<file path="config.mk">
export PLATFORM = ihp-sg13g2
export DESIGN_NAME = capture_ctrl_of_verifla
export DESIGN_NICKNAME = d
export VERILOG_FILES = /design/src/rtl/capture_ctrl_of_verifla_pkg.sv /design/src/rtl/capture_ctrl_of_verifla_rle.sv /design/src/rtl/capture_ctrl_of_verifla.sv
export SDC_FILE = /design/constraint.sdc
export NUM_CORES = 1
export LEC_CHECK = 0
export ABC_CLOCK_PERIOD_IN_PS = 1800
export BUFFER_PORTS_ARGS = -buffer_cell sg13g2_buf_4
export CAP_MARGIN = 25
export CORE_MARGIN = 22
export CORE_UTILIZATION = 57
export DETAILED_ROUTE_END_ITERATION = 10
export GPL_TIMING_DRIVEN = 1
export PLACE_DENSITY = 0.95
export SLEW_MARGIN = 20
export SYNTH_ARGS = -nofsm -noshare
export SYNTH_HDL_FRONTEND = slang
export SYNTH_SLANG_ARGS = --single-unit
</file>
<file path="constraint.sdc">
create_clock -name clka -period 1.8 [get_ports clka]
set_input_delay 0.27 -clock clka [delete_from_list [all_inputs] [get_ports clka]]
set_output_delay 0.27 -clock clka [all_outputs]
set_load 0.01 [all_outputs]
</file>
<file path="src/rtl/capture_ctrl_of_verifla_pkg.sv">
`default_nettype none
// ============================================================================
// Module   : capture_ctrl_of_verifla_pkg
// Purpose  : Shared defaults, state encoding and word-width helper for the
//            VeriFLA capture controller.
// Revision : 1.0  initial release
// ============================================================================
package capture_ctrl_of_verifla_pkg;

   localparam int DEF_DW   = 8;
   localparam int DEF_IDB  = 8;
   localparam int DEF_AW   = 8;
   localparam int DEF_LAST = 255;
   localparam int DEF_BT   = 64;
   localparam logic [7:0] DEF_TRIG_VALUE = 8'h00;
   localparam logic [7:0] DEF_TRIG_MASK  = 8'hFF;

   typedef enum logic [1:0] {
      ST_IDLE     = 2'd0,
      ST_PRETRIG  = 2'd1,
      ST_POSTTRIG = 2'd2,
      ST_DONE     = 2'd3
   } cap_state_e;

   function automatic int mem_word_bits(input int dw, input int idb);
      return dw + idb;
   endfunction

   localparam int DEF_WORD_BITS = mem_word_bits(DEF_DW, DEF_IDB);

endpackage
`default_nettype wire

</file>
<file path="src/rtl/capture_ctrl_of_verifla_rle.sv">
`default_nettype none
// ============================================================================
// Module   : capture_rle_of_verifla
// Purpose  : Run-length tracker; decides whether a sample extends the current
//            memory word or starts a new one, and supplies the repeat count.
// Revision : 1.0  initial release
// ============================================================================
module capture_rle_of_verifla #(
   parameter int DW  = 8,
   parameter int IDB = 8
) (
   input  logic           clk,
   input  logic           rst,
   input  logic           clear_i,
   input  logic           sample_i,
   input  logic           force_new_i,
   input  logic [DW-1:0]  data_i,
   output logic           new_word_o,
   output logic [IDB-1:0] count_o
);

   logic [DW-1:0]  prev_q;
   logic [IDB-1:0] cnt_q;
   logic           w_same;

   // A saturated count can never be extended, so it forces a fresh word.
   assign w_same     = !force_new_i && (data_i == prev_q) && (cnt_q != '1);
   assign new_word_o = !w_same;
   assign count_o    = w_same ? cnt_q + 1'b1 : '0;

   always_ff @(posedge clk or posedge rst) begin
      if (rst) begin
         prev_q <= '0;
         cnt_q  <= '0;
      end else if (clear_i) begin
         cnt_q  <= '0;
      end else if (sample_i) begin
         prev_q <= data_i;
         cnt_q  <= count_o;
      end
   end

endmodule
`default_nettype wire

</file>
<file path="src/rtl/capture_ctrl_of_verifla.sv">
`default_nettype none
// ============================================================================
// Module   : capture_ctrl_of_verifla
// Purpose  : Logic-analyzer write-side controller: circular pre-trigger
//            buffer, masked trigger, linear post-trigger fill, optional
//            run-length compression (enabled by LA_RLE_COMPRESS_EN).
// Revision : 1.0  initial release
// ============================================================================
module capture_ctrl_of_verifla
   import capture_ctrl_of_verifla_pkg::*;
#(
   parameter int LA_DATA_INPUT_WORDLEN_BITS = DEF_DW,
   parameter int LA_IDENTICAL_SAMPLES_BITS  = DEF_IDB,
   parameter int LA_MEM_ADDRESS_BITS        = DEF_AW,
   parameter int LA_MEM_LAST_ADDR           = DEF_LAST,
   parameter int LA_BEFORE_TRIGGER_WORDS    = DEF_BT,
   parameter logic [LA_DATA_INPUT_WORDLEN_BITS-1:0] LA_TRIGGER_VALUE =
      LA_DATA_INPUT_WORDLEN_BITS'(DEF_TRIG_VALUE),
   parameter logic [LA_DATA_INPUT_WORDLEN_BITS-1:0] LA_TRIGGER_MASK =
      LA_DATA_INPUT_WORDLEN_BITS'(DEF_TRIG_MASK)
) (
   input  logic                                  clka,
   input  logic                                  rst,
   input  logic                                  arm,
   input  logic                                  sample_en,
   input  logic [LA_DATA_INPUT_WORDLEN_BITS-1:0] data_in,
   output logic [LA_MEM_ADDRESS_BITS-1:0]        addra,
   output logic                                  wea,
   output logic [mem_word_bits(LA_DATA_INPUT_WORDLEN_BITS,
                               LA_IDENTICAL_SAMPLES_BITS)-1:0] dina,
   output logic                                  busy,
   output logic                                  capture_done,
   output logic                                  trigger_seen,
   output logic [LA_MEM_ADDRESS_BITS-1:0]        bt_tail,
   output logic                                  bt_wrapped
);

   localparam int DW  = LA_DATA_INPUT_WORDLEN_BITS;
   localparam int IDB = LA_IDENTICAL_SAMPLES_BITS;
   localparam int AW  = LA_MEM_ADDRESS_BITS;
   localparam int WB  = mem_word_bits(DW, IDB);
   localparam logic [AW-1:0] C_LAST_ADDR = AW'(LA_MEM_LAST_ADDR);
   localparam logic [AW-1:0] C_BT_FIRST  = AW'(LA_BEFORE_TRIGGER_WORDS);
   localparam logic [AW-1:0] C_BT_LAST   = AW'(LA_BEFORE_TRIGGER_WORDS - 1);

   cap_state_e    state_q, state_d;
   logic [AW-1:0] addr_q, addr_d;
   logic [AW-1:0] tail_q, tail_d;
   logic [WB-1:0] dina_q, dina_d;
   logic          wea_q, wea_d;
   logic          first_q, first_d;
   logic          trig_q, trig_d;
   logic          wrap_q, wrap_d;

   logic           w_match;
   logic           w_new_word;
   logic [IDB-1:0] w_count;
   logic [AW-1:0]  w_pre_next;

   assign w_match    = ((data_in ^ LA_TRIGGER_VALUE) & LA_TRIGGER_MASK) == '0;
   assign w_pre_next = (first_q || addr_q == C_BT_LAST) ? '0 : addr_q + 1'b1;

`ifdef LA_RLE_COMPRESS_EN
   logic w_commit;
   logic w_rle_clear;

   // The sample that runs off the end of memory is dropped, so it must not
   // disturb the run tracker either.
   assign w_commit = sample_en &&
                     ((state_q == ST_PRETRIG) ||
                      (state_q == ST_POSTTRIG && !(w_new_word && addr_q == C_LAST_ADDR)));
   assign w_rle_clear = arm && (state_q == ST_IDLE || state_q == ST_DONE);

   capture_rle_of_verifla #(
      .DW  (DW),
      .IDB (IDB)
   ) u_rle (
      .clk         (clka),
      .rst         (rst),
      .clear_i     (w_rle_clear),
      .sample_i    (w_commit),
      .force_new_i (first_q || (state_q == ST_PRETRIG && w_match)),
      .data_i      (data_in),
      .new_word_o  (w_new_word),
      .count_o     (w_count)
   );
`else
   assign w_new_word = 1'b1;
   assign w_count    = '0;
`endif

   always_comb begin
      state_d = state_q;
      addr_d  = addr_q;
      tail_d  = tail_q;
      dina_d  = dina_q;
      wea_d   = 1'b0;
      first_d = first_q;
      trig_d  = trig_q;
      wrap_d  = wrap_q;
      case (state_q)
         ST_IDLE, ST_DONE: begin
            if (arm) begin
               state_d = ST_PRETRIG;
               addr_d  = '0;
               first_d = 1'b1;
               trig_d  = 1'b0;
               wrap_d  = 1'b0;
            end
         end
         ST_PRETRIG: begin
            if (sample_en) begin
               wea_d   = 1'b1;
               first_d = 1'b0;
               dina_d  = {w_count, data_in};
               if (w_match) begin
                  state_d = ST_POSTTRIG;
                  addr_d  = C_BT_FIRST;
                  tail_d  = w_pre_next;
                  trig_d  = 1'b1;
               end else if (w_new_word) begin
                  addr_d = w_pre_next;
                  if (!first_q && addr_q == C_BT_LAST) begin
                     wrap_d = 1'b1;
                  end
               end
            end
         end
         ST_POSTTRIG: begin
            if (sample_en) begin
               if (w_new_word && addr_q == C_LAST_ADDR) begin
                  state_d = ST_DONE;
               end else begin
                  wea_d  = 1'b1;
                  dina_d = {w_count, data_in};
                  if (w_new_word) begin
                     addr_d = addr_q + 1'b1;
                  end
               end
            end
         end
      endcase
   end

   always_ff @(posedge clka or posedge rst) begin
      if (rst) begin
         state_q <= ST_IDLE;
         addr_q  <= '0;
         tail_q  <= '0;
         dina_q  <= '0;
         wea_q   <= 1'b0;
         first_q <= 1'b0;
         trig_q  <= 1'b0;
         wrap_q  <= 1'b0;
      end else begin
         state_q <= state_d;
         addr_q  <= addr_d;
         tail_q  <= tail_d;
         dina_q  <= dina_d;
         wea_q   <= wea_d;
         first_q <= first_d;
         trig_q  <= trig_d;
         wrap_q  <= wrap_d;
      end
   end

   assign addra        = addr_q;
   assign wea          = wea_q;
   assign dina         = dina_q;
   assign busy         = (state_q == ST_PRETRIG) || (state_q == ST_POSTTRIG);
   assign capture_done = (state_q == ST_DONE);
   assign trigger_seen = trig_q;
   assign bt_tail      = tail_q;
   assign bt_wrapped   = wrap_q;

endmodule
`default_nettype wire

</file>
<file path="ihp-sg13g2_excerpts/config.mk">
# From ihp-sg13g2/config.mk (excerpt)
# The design's config.mk overrides what is set with ?=.
export DONT_USE_CELLS += \
sg13g2_lgcp_1 \
sg13g2_sighold \
sg13g2_slgcp_1 \
sg13g2_dfrbp_2
export IO_PLACER_V ?= Metal2
export IO_PLACER_H ?= Metal3
export CORE_MARGIN ?= 17.5
export PLACE_DENSITY ?= 0.65
export MIN_ROUTING_LAYER    ?= Metal2
export MAX_ROUTING_LAYER    ?= Metal5
</file>
<file path="ihp-sg13g2_excerpts/tech.lef">
# From ihp-sg13g2/lef/sg13g2_tech.lef (excerpt)
LAYER Metal2
  TYPE ROUTING ;
  DIRECTION VERTICAL ;
  PITCH 0.48 ;
  WIDTH 0.20 ;
END Metal2
LAYER Metal3
  TYPE ROUTING ;
  DIRECTION HORIZONTAL ;
  PITCH 0.42 ;
  WIDTH 0.20 ;
END Metal3
LAYER Metal4
  TYPE ROUTING ;
  DIRECTION VERTICAL ;
  PITCH 0.48 ;
  WIDTH 0.20 ;
END Metal4
LAYER Metal5
  TYPE ROUTING ;
  DIRECTION HORIZONTAL ;
  PITCH 0.42 ;
  WIDTH 0.20 ;
END Metal5
# From ihp-sg13g2/lef/sg13g2_stdcell.lef (excerpt)
SITE CoreSite
  CLASS CORE ;
  SIZE 0.48 BY 3.78 ;
END CoreSite
</file>
<file path="ihp-sg13g2_excerpts/setRC.tcl">
# From ihp-sg13g2/setRC.tcl (excerpt)
# Resistance in kohm and capacitance in pF, per um of wire. Final timing uses extracted values instead.
set_layer_rc -layer Metal2 -resistance 2.53519E-03 -capacitance 1.69121E-04
set_layer_rc -layer Metal3 -resistance 1.54329E-03 -capacitance 1.82832E-04
set_layer_rc -layer Metal4 -resistance 6.31424E-04 -capacitance 1.66454E-04
set_layer_rc -layer Metal5 -resistance 6.84051E-04 -capacitance 8.57431E-05
set_wire_rc -signal -resistance 2.07259E-03 -capacitance 1.73072E-04
set_wire_rc -clock -resistance 2.48603E-03 -capacitance 1.44812E-04
</file>
<file path="ihp-sg13g2_excerpts/cells.lib">
/* An excerpt, not the whole library; the values are those that the flow read. It holds, for a
   selection of cell families, the type with the most total area after synthesis. Some cells of the
   worst setup path after synthesis are included. Delay tables are given for some arcs of that path,
   cut to the rows and columns near its slews and loads. Other cells, attributes and tables are
   omitted. */
/* ihp-sg13g2/lib/sg13g2_stdcell_typ_1p20V_25C.lib */
library (sg13g2_stdcell_typ_1p20V_25C) {
  delay_model : table_lookup;
  capacitive_load_unit (1,pf);
  leakage_power_unit : "1pW";
  time_unit : "1ns";
  voltage_unit : "1V";
  input_threshold_pct_fall : 50;
  input_threshold_pct_rise : 50;
  nom_temperature : 25;
  nom_voltage : 1.2;
  output_threshold_pct_fall : 50;
  output_threshold_pct_rise : 50;
  slew_lower_threshold_pct_fall : 20;
  slew_lower_threshold_pct_rise : 20;
  slew_upper_threshold_pct_fall : 80;
  slew_upper_threshold_pct_rise : 80;
  operating_conditions (sg13g2_stdcell_typ_1p20V_25C) {
    process : 1;
    temperature : 25;
    voltage : 1.2;
  }
  lu_table_template (TIMING_DELAY_7x7ds1) {
    variable_1 : input_net_transition;
    variable_2 : total_output_net_capacitance;
  }
  cell (sg13g2_a21oi_1) {
    area : 9.072;
    pin (Y) {
      direction : "output";
      function : "!((A1*A2)+B1)";
      timing () {
        related_pin : "A2";
        timing_sense : negative_unate;
        timing_type : combinational;
        cell_fall (TIMING_DELAY_7x7ds1) {
          index_1 ("0.0186, 0.0966, 0.174");
          index_2 ("0.001, 0.0234, 0.039");
          values ( \
            "0.0437264, 0.138243, 0.202253", \
            "0.0725252, 0.175583, 0.240124", \
            "0.0914559, 0.207923, 0.275062" \
          );
        }
      }
    }
    pin (A1) {
      direction : "input";
      capacitance : 0.00301392;
      rise_capacitance : 0.00298592;
      fall_capacitance : 0.00304192;
    }
    pin (A2) {
      direction : "input";
      capacitance : 0.00304949;
      rise_capacitance : 0.00309582;
      fall_capacitance : 0.00300316;
    }
    pin (B1) {
      direction : "input";
      capacitance : 0.00287829;
      rise_capacitance : 0.0029488;
      fall_capacitance : 0.00280779;
    }
  }
  cell (sg13g2_and4_1) {
    area : 14.5152;
    pin (X) {
      direction : "output";
      function : "(A*B*C*D)";
      timing () {
        related_pin : "D";
        timing_sense : positive_unate;
        timing_type : combinational;
        cell_rise (TIMING_DELAY_7x7ds1) {
          index_1 ("0.0186, 0.0966");
          index_2 ("0.001, 0.0234");
          values ( \
            "0.139669, 0.222515", \
            "0.167619, 0.250848" \
          );
        }
      }
    }
    pin (A) {
      direction : "input";
      capacitance : 0.00236977;
      rise_capacitance : 0.0023564;
      fall_capacitance : 0.00238314;
    }
    pin (B) {
      direction : "input";
      capacitance : 0.00249579;
      rise_capacitance : 0.00253026;
      fall_capacitance : 0.00246131;
    }
    pin (C) {
      direction : "input";
      capacitance : 0.00249119;
      rise_capacitance : 0.00253497;
      fall_capacitance : 0.00244741;
    }
    pin (D) {
      direction : "input";
      capacitance : 0.00249915;
      rise_capacitance : 0.00255237;
      fall_capacitance : 0.00244592;
    }
  }
  cell (sg13g2_buf_8) {
    area : 23.5872;
    pin (X) {
      direction : "output";
      function : "A";
      timing () {
        related_pin : "A";
        timing_sense : positive_unate;
        timing_type : combinational;
        cell_rise (TIMING_DELAY_7x7ds1) {
          index_1 ("0.0186, 0.0966, 0.174");
          index_2 ("0.001, 0.1872");
          values ( \
            "0.0558704, 0.128711", \
            "0.0936785, 0.167695", \
            "0.118276, 0.194256" \
          );
        }
      }
    }
    pin (A) {
      direction : "input";
      capacitance : 0.00856578;
      rise_capacitance : 0.00870885;
      fall_capacitance : 0.00842272;
    }
  }
  cell (sg13g2_dfrbpq_1) {
    area : 48.9888;
    cell_leakage_power : 510.516;
    pin (Q) {
      direction : "output";
      function : "IQ";
      timing () {
        related_pin : "CLK";
        timing_sense : non_unate;
        timing_type : rising_edge;
        cell_rise (TIMING_DELAY_7x7ds1) {
          index_1 ("0.0186, 0.0966, 0.174");
          index_2 ("0.001, 0.0234");
          values ( \
            "0.156312, 0.221556", \
            "0.193883, 0.259702", \
            "0.219552, 0.28525" \
          );
        }
      }
    }
    pin (CLK) {
      direction : "input";
      capacitance : 0.00276968;
      rise_capacitance : 0.00296935;
      fall_capacitance : 0.00253673;
    }
    pin (D) {
      direction : "input";
      capacitance : 0.00141962;
      rise_capacitance : 0.00140953;
      fall_capacitance : 0.00142972;
    }
    pin (RESET_B) {
      direction : "input";
      capacitance : 0.00508666;
      rise_capacitance : 0.00509659;
      fall_capacitance : 0.00507838;
    }
    ff (IQ,IQN) {
      clear : "RESET_B'";
      clocked_on : "CLK";
      next_state : "D";
    }
  }
  cell (sg13g2_mux2_1) {
    area : 18.144;
    cell_leakage_power : 246.339;
    pin (X) {
      direction : "output";
      function : "(!S*A0)+(S*A1)";
    }
    pin (A0) {
      direction : "input";
      capacitance : 0.00278055;
      rise_capacitance : 0.00282301;
      fall_capacitance : 0.00273808;
    }
    pin (A1) {
      direction : "input";
      capacitance : 0.00288461;
      rise_capacitance : 0.0029269;
      fall_capacitance : 0.00284232;
    }
    pin (S) {
      direction : "input";
      capacitance : 0.00505031;
      rise_capacitance : 0.00509659;
      fall_capacitance : 0.00500403;
    }
  }
  cell (sg13g2_mux2_2) {
    area : 19.9584;
    pin (X) {
      direction : "output";
      function : "(!S*A0)+(S*A1)";
      timing () {
        related_pin : "A0";
        timing_sense : positive_unate;
        timing_type : combinational;
        cell_fall (TIMING_DELAY_7x7ds1) {
          index_1 ("0.0186, 0.0966");
          index_2 ("0.001, 0.0468, 0.078");
          values ( \
            "0.117344, 0.205617, 0.244768", \
            "0.150593, 0.239095, 0.278648" \
          );
        }
      }
    }
    pin (A0) {
      direction : "input";
      capacitance : 0.00277208;
      rise_capacitance : 0.00281155;
      fall_capacitance : 0.0027326;
    }
    pin (A1) {
      direction : "input";
      capacitance : 0.00287527;
      rise_capacitance : 0.00291488;
      fall_capacitance : 0.00283566;
    }
    pin (S) {
      direction : "input";
      capacitance : 0.00504218;
      rise_capacitance : 0.0050886;
      fall_capacitance : 0.00499575;
    }
  }
  cell (sg13g2_nand2_1) {
    area : 7.2576;
    cell_leakage_power : 81.2456;
    pin (Y) {
      direction : "output";
      function : "!(A*B)";
    }
    pin (A) {
      direction : "input";
      capacitance : 0.00288593;
      rise_capacitance : 0.00292764;
      fall_capacitance : 0.00284422;
    }
    pin (B) {
      direction : "input";
      capacitance : 0.00297812;
      rise_capacitance : 0.00309603;
      fall_capacitance : 0.0028602;
    }
  }
  cell (sg13g2_nand3_1) {
    area : 9.072;
    pin (Y) {
      direction : "output";
      function : "!(A*B*C)";
      timing () {
        related_pin : "C";
        timing_sense : negative_unate;
        timing_type : combinational;
        cell_rise (TIMING_DELAY_7x7ds1) {
          index_1 ("0.0966, 0.174");
          index_2 ("0.001, 0.0234");
          values ( \
            "0.0617536, 0.139592", \
            "0.0792797, 0.175198" \
          );
        }
      }
    }
    pin (A) {
      direction : "input";
      capacitance : 0.00287977;
      rise_capacitance : 0.00291574;
      fall_capacitance : 0.0028438;
    }
    pin (B) {
      direction : "input";
      capacitance : 0.00300949;
      rise_capacitance : 0.00311491;
      fall_capacitance : 0.00290407;
    }
    pin (C) {
      direction : "input";
      capacitance : 0.00297917;
      rise_capacitance : 0.00310025;
      fall_capacitance : 0.00285809;
    }
  }
  cell (sg13g2_o21ai_1) {
    area : 9.072;
    cell_leakage_power : 126.64;
    pin (Y) {
      direction : "output";
      function : "!((A1+A2)*B1)";
    }
    pin (A1) {
      direction : "input";
      capacitance : 0.00337155;
      rise_capacitance : 0.00346418;
      fall_capacitance : 0.00327892;
    }
    pin (A2) {
      direction : "input";
      capacitance : 0.0033406;
      rise_capacitance : 0.00352754;
      fall_capacitance : 0.00315366;
    }
    pin (B1) {
      direction : "input";
      capacitance : 0.00320963;
      rise_capacitance : 0.00329962;
      fall_capacitance : 0.00311964;
    }
  }
}
</file>
======== The excerpt's cells in the synthesized netlist ========
instances and area
  cell type                      number  area (um^2)
  dfrbpq_1                       30      1469.7
  mux2_1                         10      181.4
  nand2_1                        15      108.9
  o21ai_1                        10      90.7
  a21oi_1                        9       81.6
  nand3_1                        9       81.6
  buf_8                          1       23.6
  mux2_2                         1       20.0
  and4_1                         1       14.5
  types not in the excerpt (22)  84      814.4
  all cells                      170     2886.5

======== Cell delays on the worst setup path before layout ========
Ideal clock, no wire load.
start of the path
  kind .................................... register to register
  clock arrival at the launching flip-flop .. 0.0000 ns
arcs
  cell type  pins      edges         input transition (ns)  load capacitance (pF)  cell delay (ns)  arrival at the output (ns)
  dfrbpq_1   CLK to Q  rise to rise  0.0000                 0.0187                 0.1988           0.1988
  buf_8      A to X    rise to rise  0.0851                 0.0309                 0.1000           0.2988
  and4_1     D to X    rise to rise  0.0317                 0.0027                 0.1505           0.4493
  buf_2      A to X    rise to rise  0.0396                 0.0201                 0.0956           0.5449
  nand3b_1   C to Y    rise to fall  0.0528                 0.0084                 0.1167           0.6616
  nand3_1    C to Y    fall to rise  0.0987                 0.0188                 0.1244           0.7860
  a21oi_1    A2 to Y   rise to fall  0.1051                 0.0027                 0.0827           0.8687
  mux2_2     A0 to X   fall to fall  0.0463                 0.0014                 0.1300           0.9986
at the end point
  arrival time ............................ 0.9986 ns
  data required time ...................... 1.6768 ns
  setup slack ............................. 0.6782 ns

==> run_results.csv <==
group,metric,value,unit
status,status,"finished clean",
timing,max_freq,767.9,MHz
timing,setup-violations-final,0,
power_and_ir_drop,pwr-share-clk,0.175,
power_and_ir_drop,p_sw,474.4,µW
timing,drv_fanout,0,
worst_setup_path,regToRegStartpoint,"addra[3]$_DFFE_PP0P_",
cts,clock_path_buffers,2,
finish,area_growth,24.45,%
power_and_ir_drop,sw_frac_of_total,0.2425,
grt,grt_max_degree,9,
yosys,yosysTopAreaCell,"dfrbpq_1",
cts,clk_pin_slew,0.04,ns
die,dieArea,13260,µm²
power_and_ir_drop,power_density,544.6,nW/µm²
placed_design,place_hpwl,4807,µm
timing,fin_tns_setup,0,ns
grt,grt_pass1_wl,9525,µm
timing,finalMaxSlewViolations,0,
cts,root_buffer,"buf_4",
timing,setup_ws,0.4977,ns
finish,drive_above_1_share,0.2356,
placed_design,port_buffers,40,
route,wl_per_cell,27.16,µm
hold_path,hold_depth,3,
yosys,synth-seq-cells,30,
cts,numClockSinks,30,
grt,grt.overflow.total,0,
route,first_iter_violations,113,
power_and_ir_drop,leakage,108.4,nW
run,max-cap-violations,0,
die,chipWidth,115.2,µm
die,io_pins,49,
route,detail_route.vias_per_cell,6.298,
worst_setup_path,cp.required,1.89,ns
route,wl,6110,µm
placed_design,dp.cells,214,
finish,instances_no_fill,225,
cts,cts_hold_buf,0,
yosys,synth_cell_type_count,31,
power_and_ir_drop,p_int,1.482,mW
worst_setup_path,cp_data_arrival_time,1.39,ns
route,ant_nets,0,
yosys,yosysSeqAreaShare,0.5092,
grt,grt_pass1_vias,1402,
cts,htree_levels,3,
finish,final_util,0.7432,
cts,post_cts_resized,0,
yosys,avgSynthCellArea,16.98,µm²
power_and_ir_drop,finalPower,1.956,mW
grt,grt.total_usage,0.06876,
yosys,synth-main-ff-cell,"dfrbpq_1",
cts,cts_setup_buffers,0,
yosys,netlist.area_leader.share,0.5092,
yosys,syn_area,2887,µm²
yosys,synth_cells,170,
timing,hold_viol,0,
power_and_ir_drop,peakVddDrop,7.535,mV
grt,antenna_found_initial,0,
power_and_ir_drop,seqPwrFrac,0.564,
timing,worst_pin_slew,0.2579,ns
cts,cts_tree,"done",
hold_path,hold_end,"first_q$_DFFE_PP0P_",
yosys,synth.area.top_cells,"dfrbpq_1 (51%), mux2_1 (6.3%), nand2_1 (3.8%), o21ai_1 (3.1%), xnor2_1 (3.0%)",
worst_setup_path,r2r-end,"dina[1]$_DFFE_PP0P_",
timing,rsz0062_at_grt,"no",
die,fp-row-count,18,
die,fp.dieH,115.2,µm
timing,final.period_utilization,0.7235,
worst_setup_path,critPathLaunchType,"flop",
timing,post-route-min-period,1.302,ns
die,core,4834,µm²
power_and_ir_drop,combPwrFrac,0.260,
timing,finalClockSkew,0.005809,ns
placed_design,post-place-ws,0.3279,ns
die,nWellTaps,0,
route,route.detailed.drc,0,
worst_setup_path,rr_worst_depth,7,
worst_setup_path,endpoint_kind,"flop",
cts,clk-insertion-delay-late,0.21,ns
finish,antenna_cells,0,
hold_path,min_from,"arm",
die,start_util,0.5972,
worst_setup_path,path_max_fanout,7,
timing,relSlewSlack,0.8971,
yosys,yosysWarnings,1,
worst_setup_path,ff2ff_setup_slack,0.50,ns
worst_setup_path,crit_path_start,"addra[3]$_DFFE_PP0P_",
placed_design,place.gp.congestion,0.5545,
worst_setup_path,criticalPathCategory,"flop to flop",
cts,numCtsBuffers,9,
route,firstDrtPassIters,4,
finish,final_nets,237,
route,vias,1417,
hold_path,hp-class,"primary input to flop",
==> area by class of cell <==
cell class                 instances  area [µm²]
clock buffer                       9       130.6
clock inverter                     2       10.89
fill                             192        1241
timing repair buffer              54       682.2
multi-input combinational        111        1181
tie                                8       58.06
sequential                        30        1470
inverter                          11       59.88
==> kinds of logic after synthesis <==
group | count (synthesis) | share of synthesized area
other | 1 | 0.002514
xor gates and xnor gates | 8 | 0.04023
muxes | 11 | 0.06977
DFF | 30 | 0.5092
buffers and inverters | 28 | 0.07920
and+or+nand+nor | 61 | 0.1905
AOI/OAI and AO/OA | 31 | 0.1087
==> critical path, cell delays in order, from the launching register on <==
cell and delay (ns):
dfrbpq_1 0.26, nand4_1 0.12, buf_1 0.14, nor2_1 0.09, o21ai_1 0.08, nand2_1 0.13, buf_1 0.18, mux2_1 0.19
==> cell usage after synthesis (6+ instances only) <==
master	number
buf_1	9
xnor2_1	6
nand3_1	9
inv_1	11
a21o_1	6
a21oi_1	9
dfrbpq_1	30
o21ai_1	10
mux2_1	10
nor2_1	8
a22oi_1	6
nand2_1	15
==> how the worst max path moves through the flow <==
stage / cells past startpoint / slack, ns / to
after floorplan: 7 / 0.68 / addra[0]$_DFFE_PP0P_
after global placement: 6 / 0.49 / bt_tail[4]$_DFFE_PP0P_
after detailed placement: 6 / 0.33 / bt_tail[1]$_DFFE_PP0P_
after CTS: 7 / 0.51 / dina[1]$_DFFE_PP0P_
after global routing: 5 / 0.37 / bt_tail[1]$_DFFE_PP0P_
final: 7 / 0.50 / dina[1]$_DFFE_PP0P_
==> power by group through the flow <==
stage / combinational (mW) / sequential (mW) / clock (mW)
6_report: 0.510 / 1.10 / 0.342
5_1_grt: 0.561 / 1.11 / 0.375
4_1_cts: 0.514 / 1.10 / 0.345
3_5_place_dp: 0.504 / 1.11 / 0
3_3_place_gp: 0.485 / 1.11 / 0
2_1_floorplan: 0.265 / 1.13 / 0
==> flip-flops by register name (all words and copies together), names as in the netlist <==
signal        cells
addra             8
dina              8
first_q           1
state_q           2
bt_tail           8
trigger_seen      1
bt_wrapped        1
wea               1
==> stage by stage <==
step | hold WS, ns | instance area [µm²]
3_3_place_gp | 0.2772 | 3451
2_1_floorplan | 0.2831 | 2938
6_report | 0.2542 | 3593
3_5_place_dp | 0.2814 | 3451
4_1_cts | 0.2482 | 3593
5_1_grt | 0.2422 | 3593
==> layer usage <==
metal | GRT usage | up-vias | routed length, µm
Metal1 | - | 699 | -
Metal5 | 0 | - | 0
Metal4 | 0 | 0 | 218
Metal2 | 0.1859 | 680 | 3158
Metal3 | 0.1003 | 38 | 2733
==> cell usage in the layout, fill, tap and decap left out <==
cell      count
nand4_1       5
nor3_1        4
mux2_2        1
and3_1        1
a22oi_1       6
or2_1         1
nand3_1       9
dfrbpq_1     30
inv_1        13
nor2b_1       1
a21o_1        6
nand2_2       2
buf_1        14
o21ai_1      10
nor2_1        8
mux2_1       10
xor2_1        2
tielo         8
nand2_1      15
nand2b_1      5
and4_1        1
or3_1         1
and2_2        1
a21oi_1       9
buf_4        49
and2_1        3
xnor2_1       6
nor4_1        2
nand3b_1      2
Power figures use the tool's default switching activity.
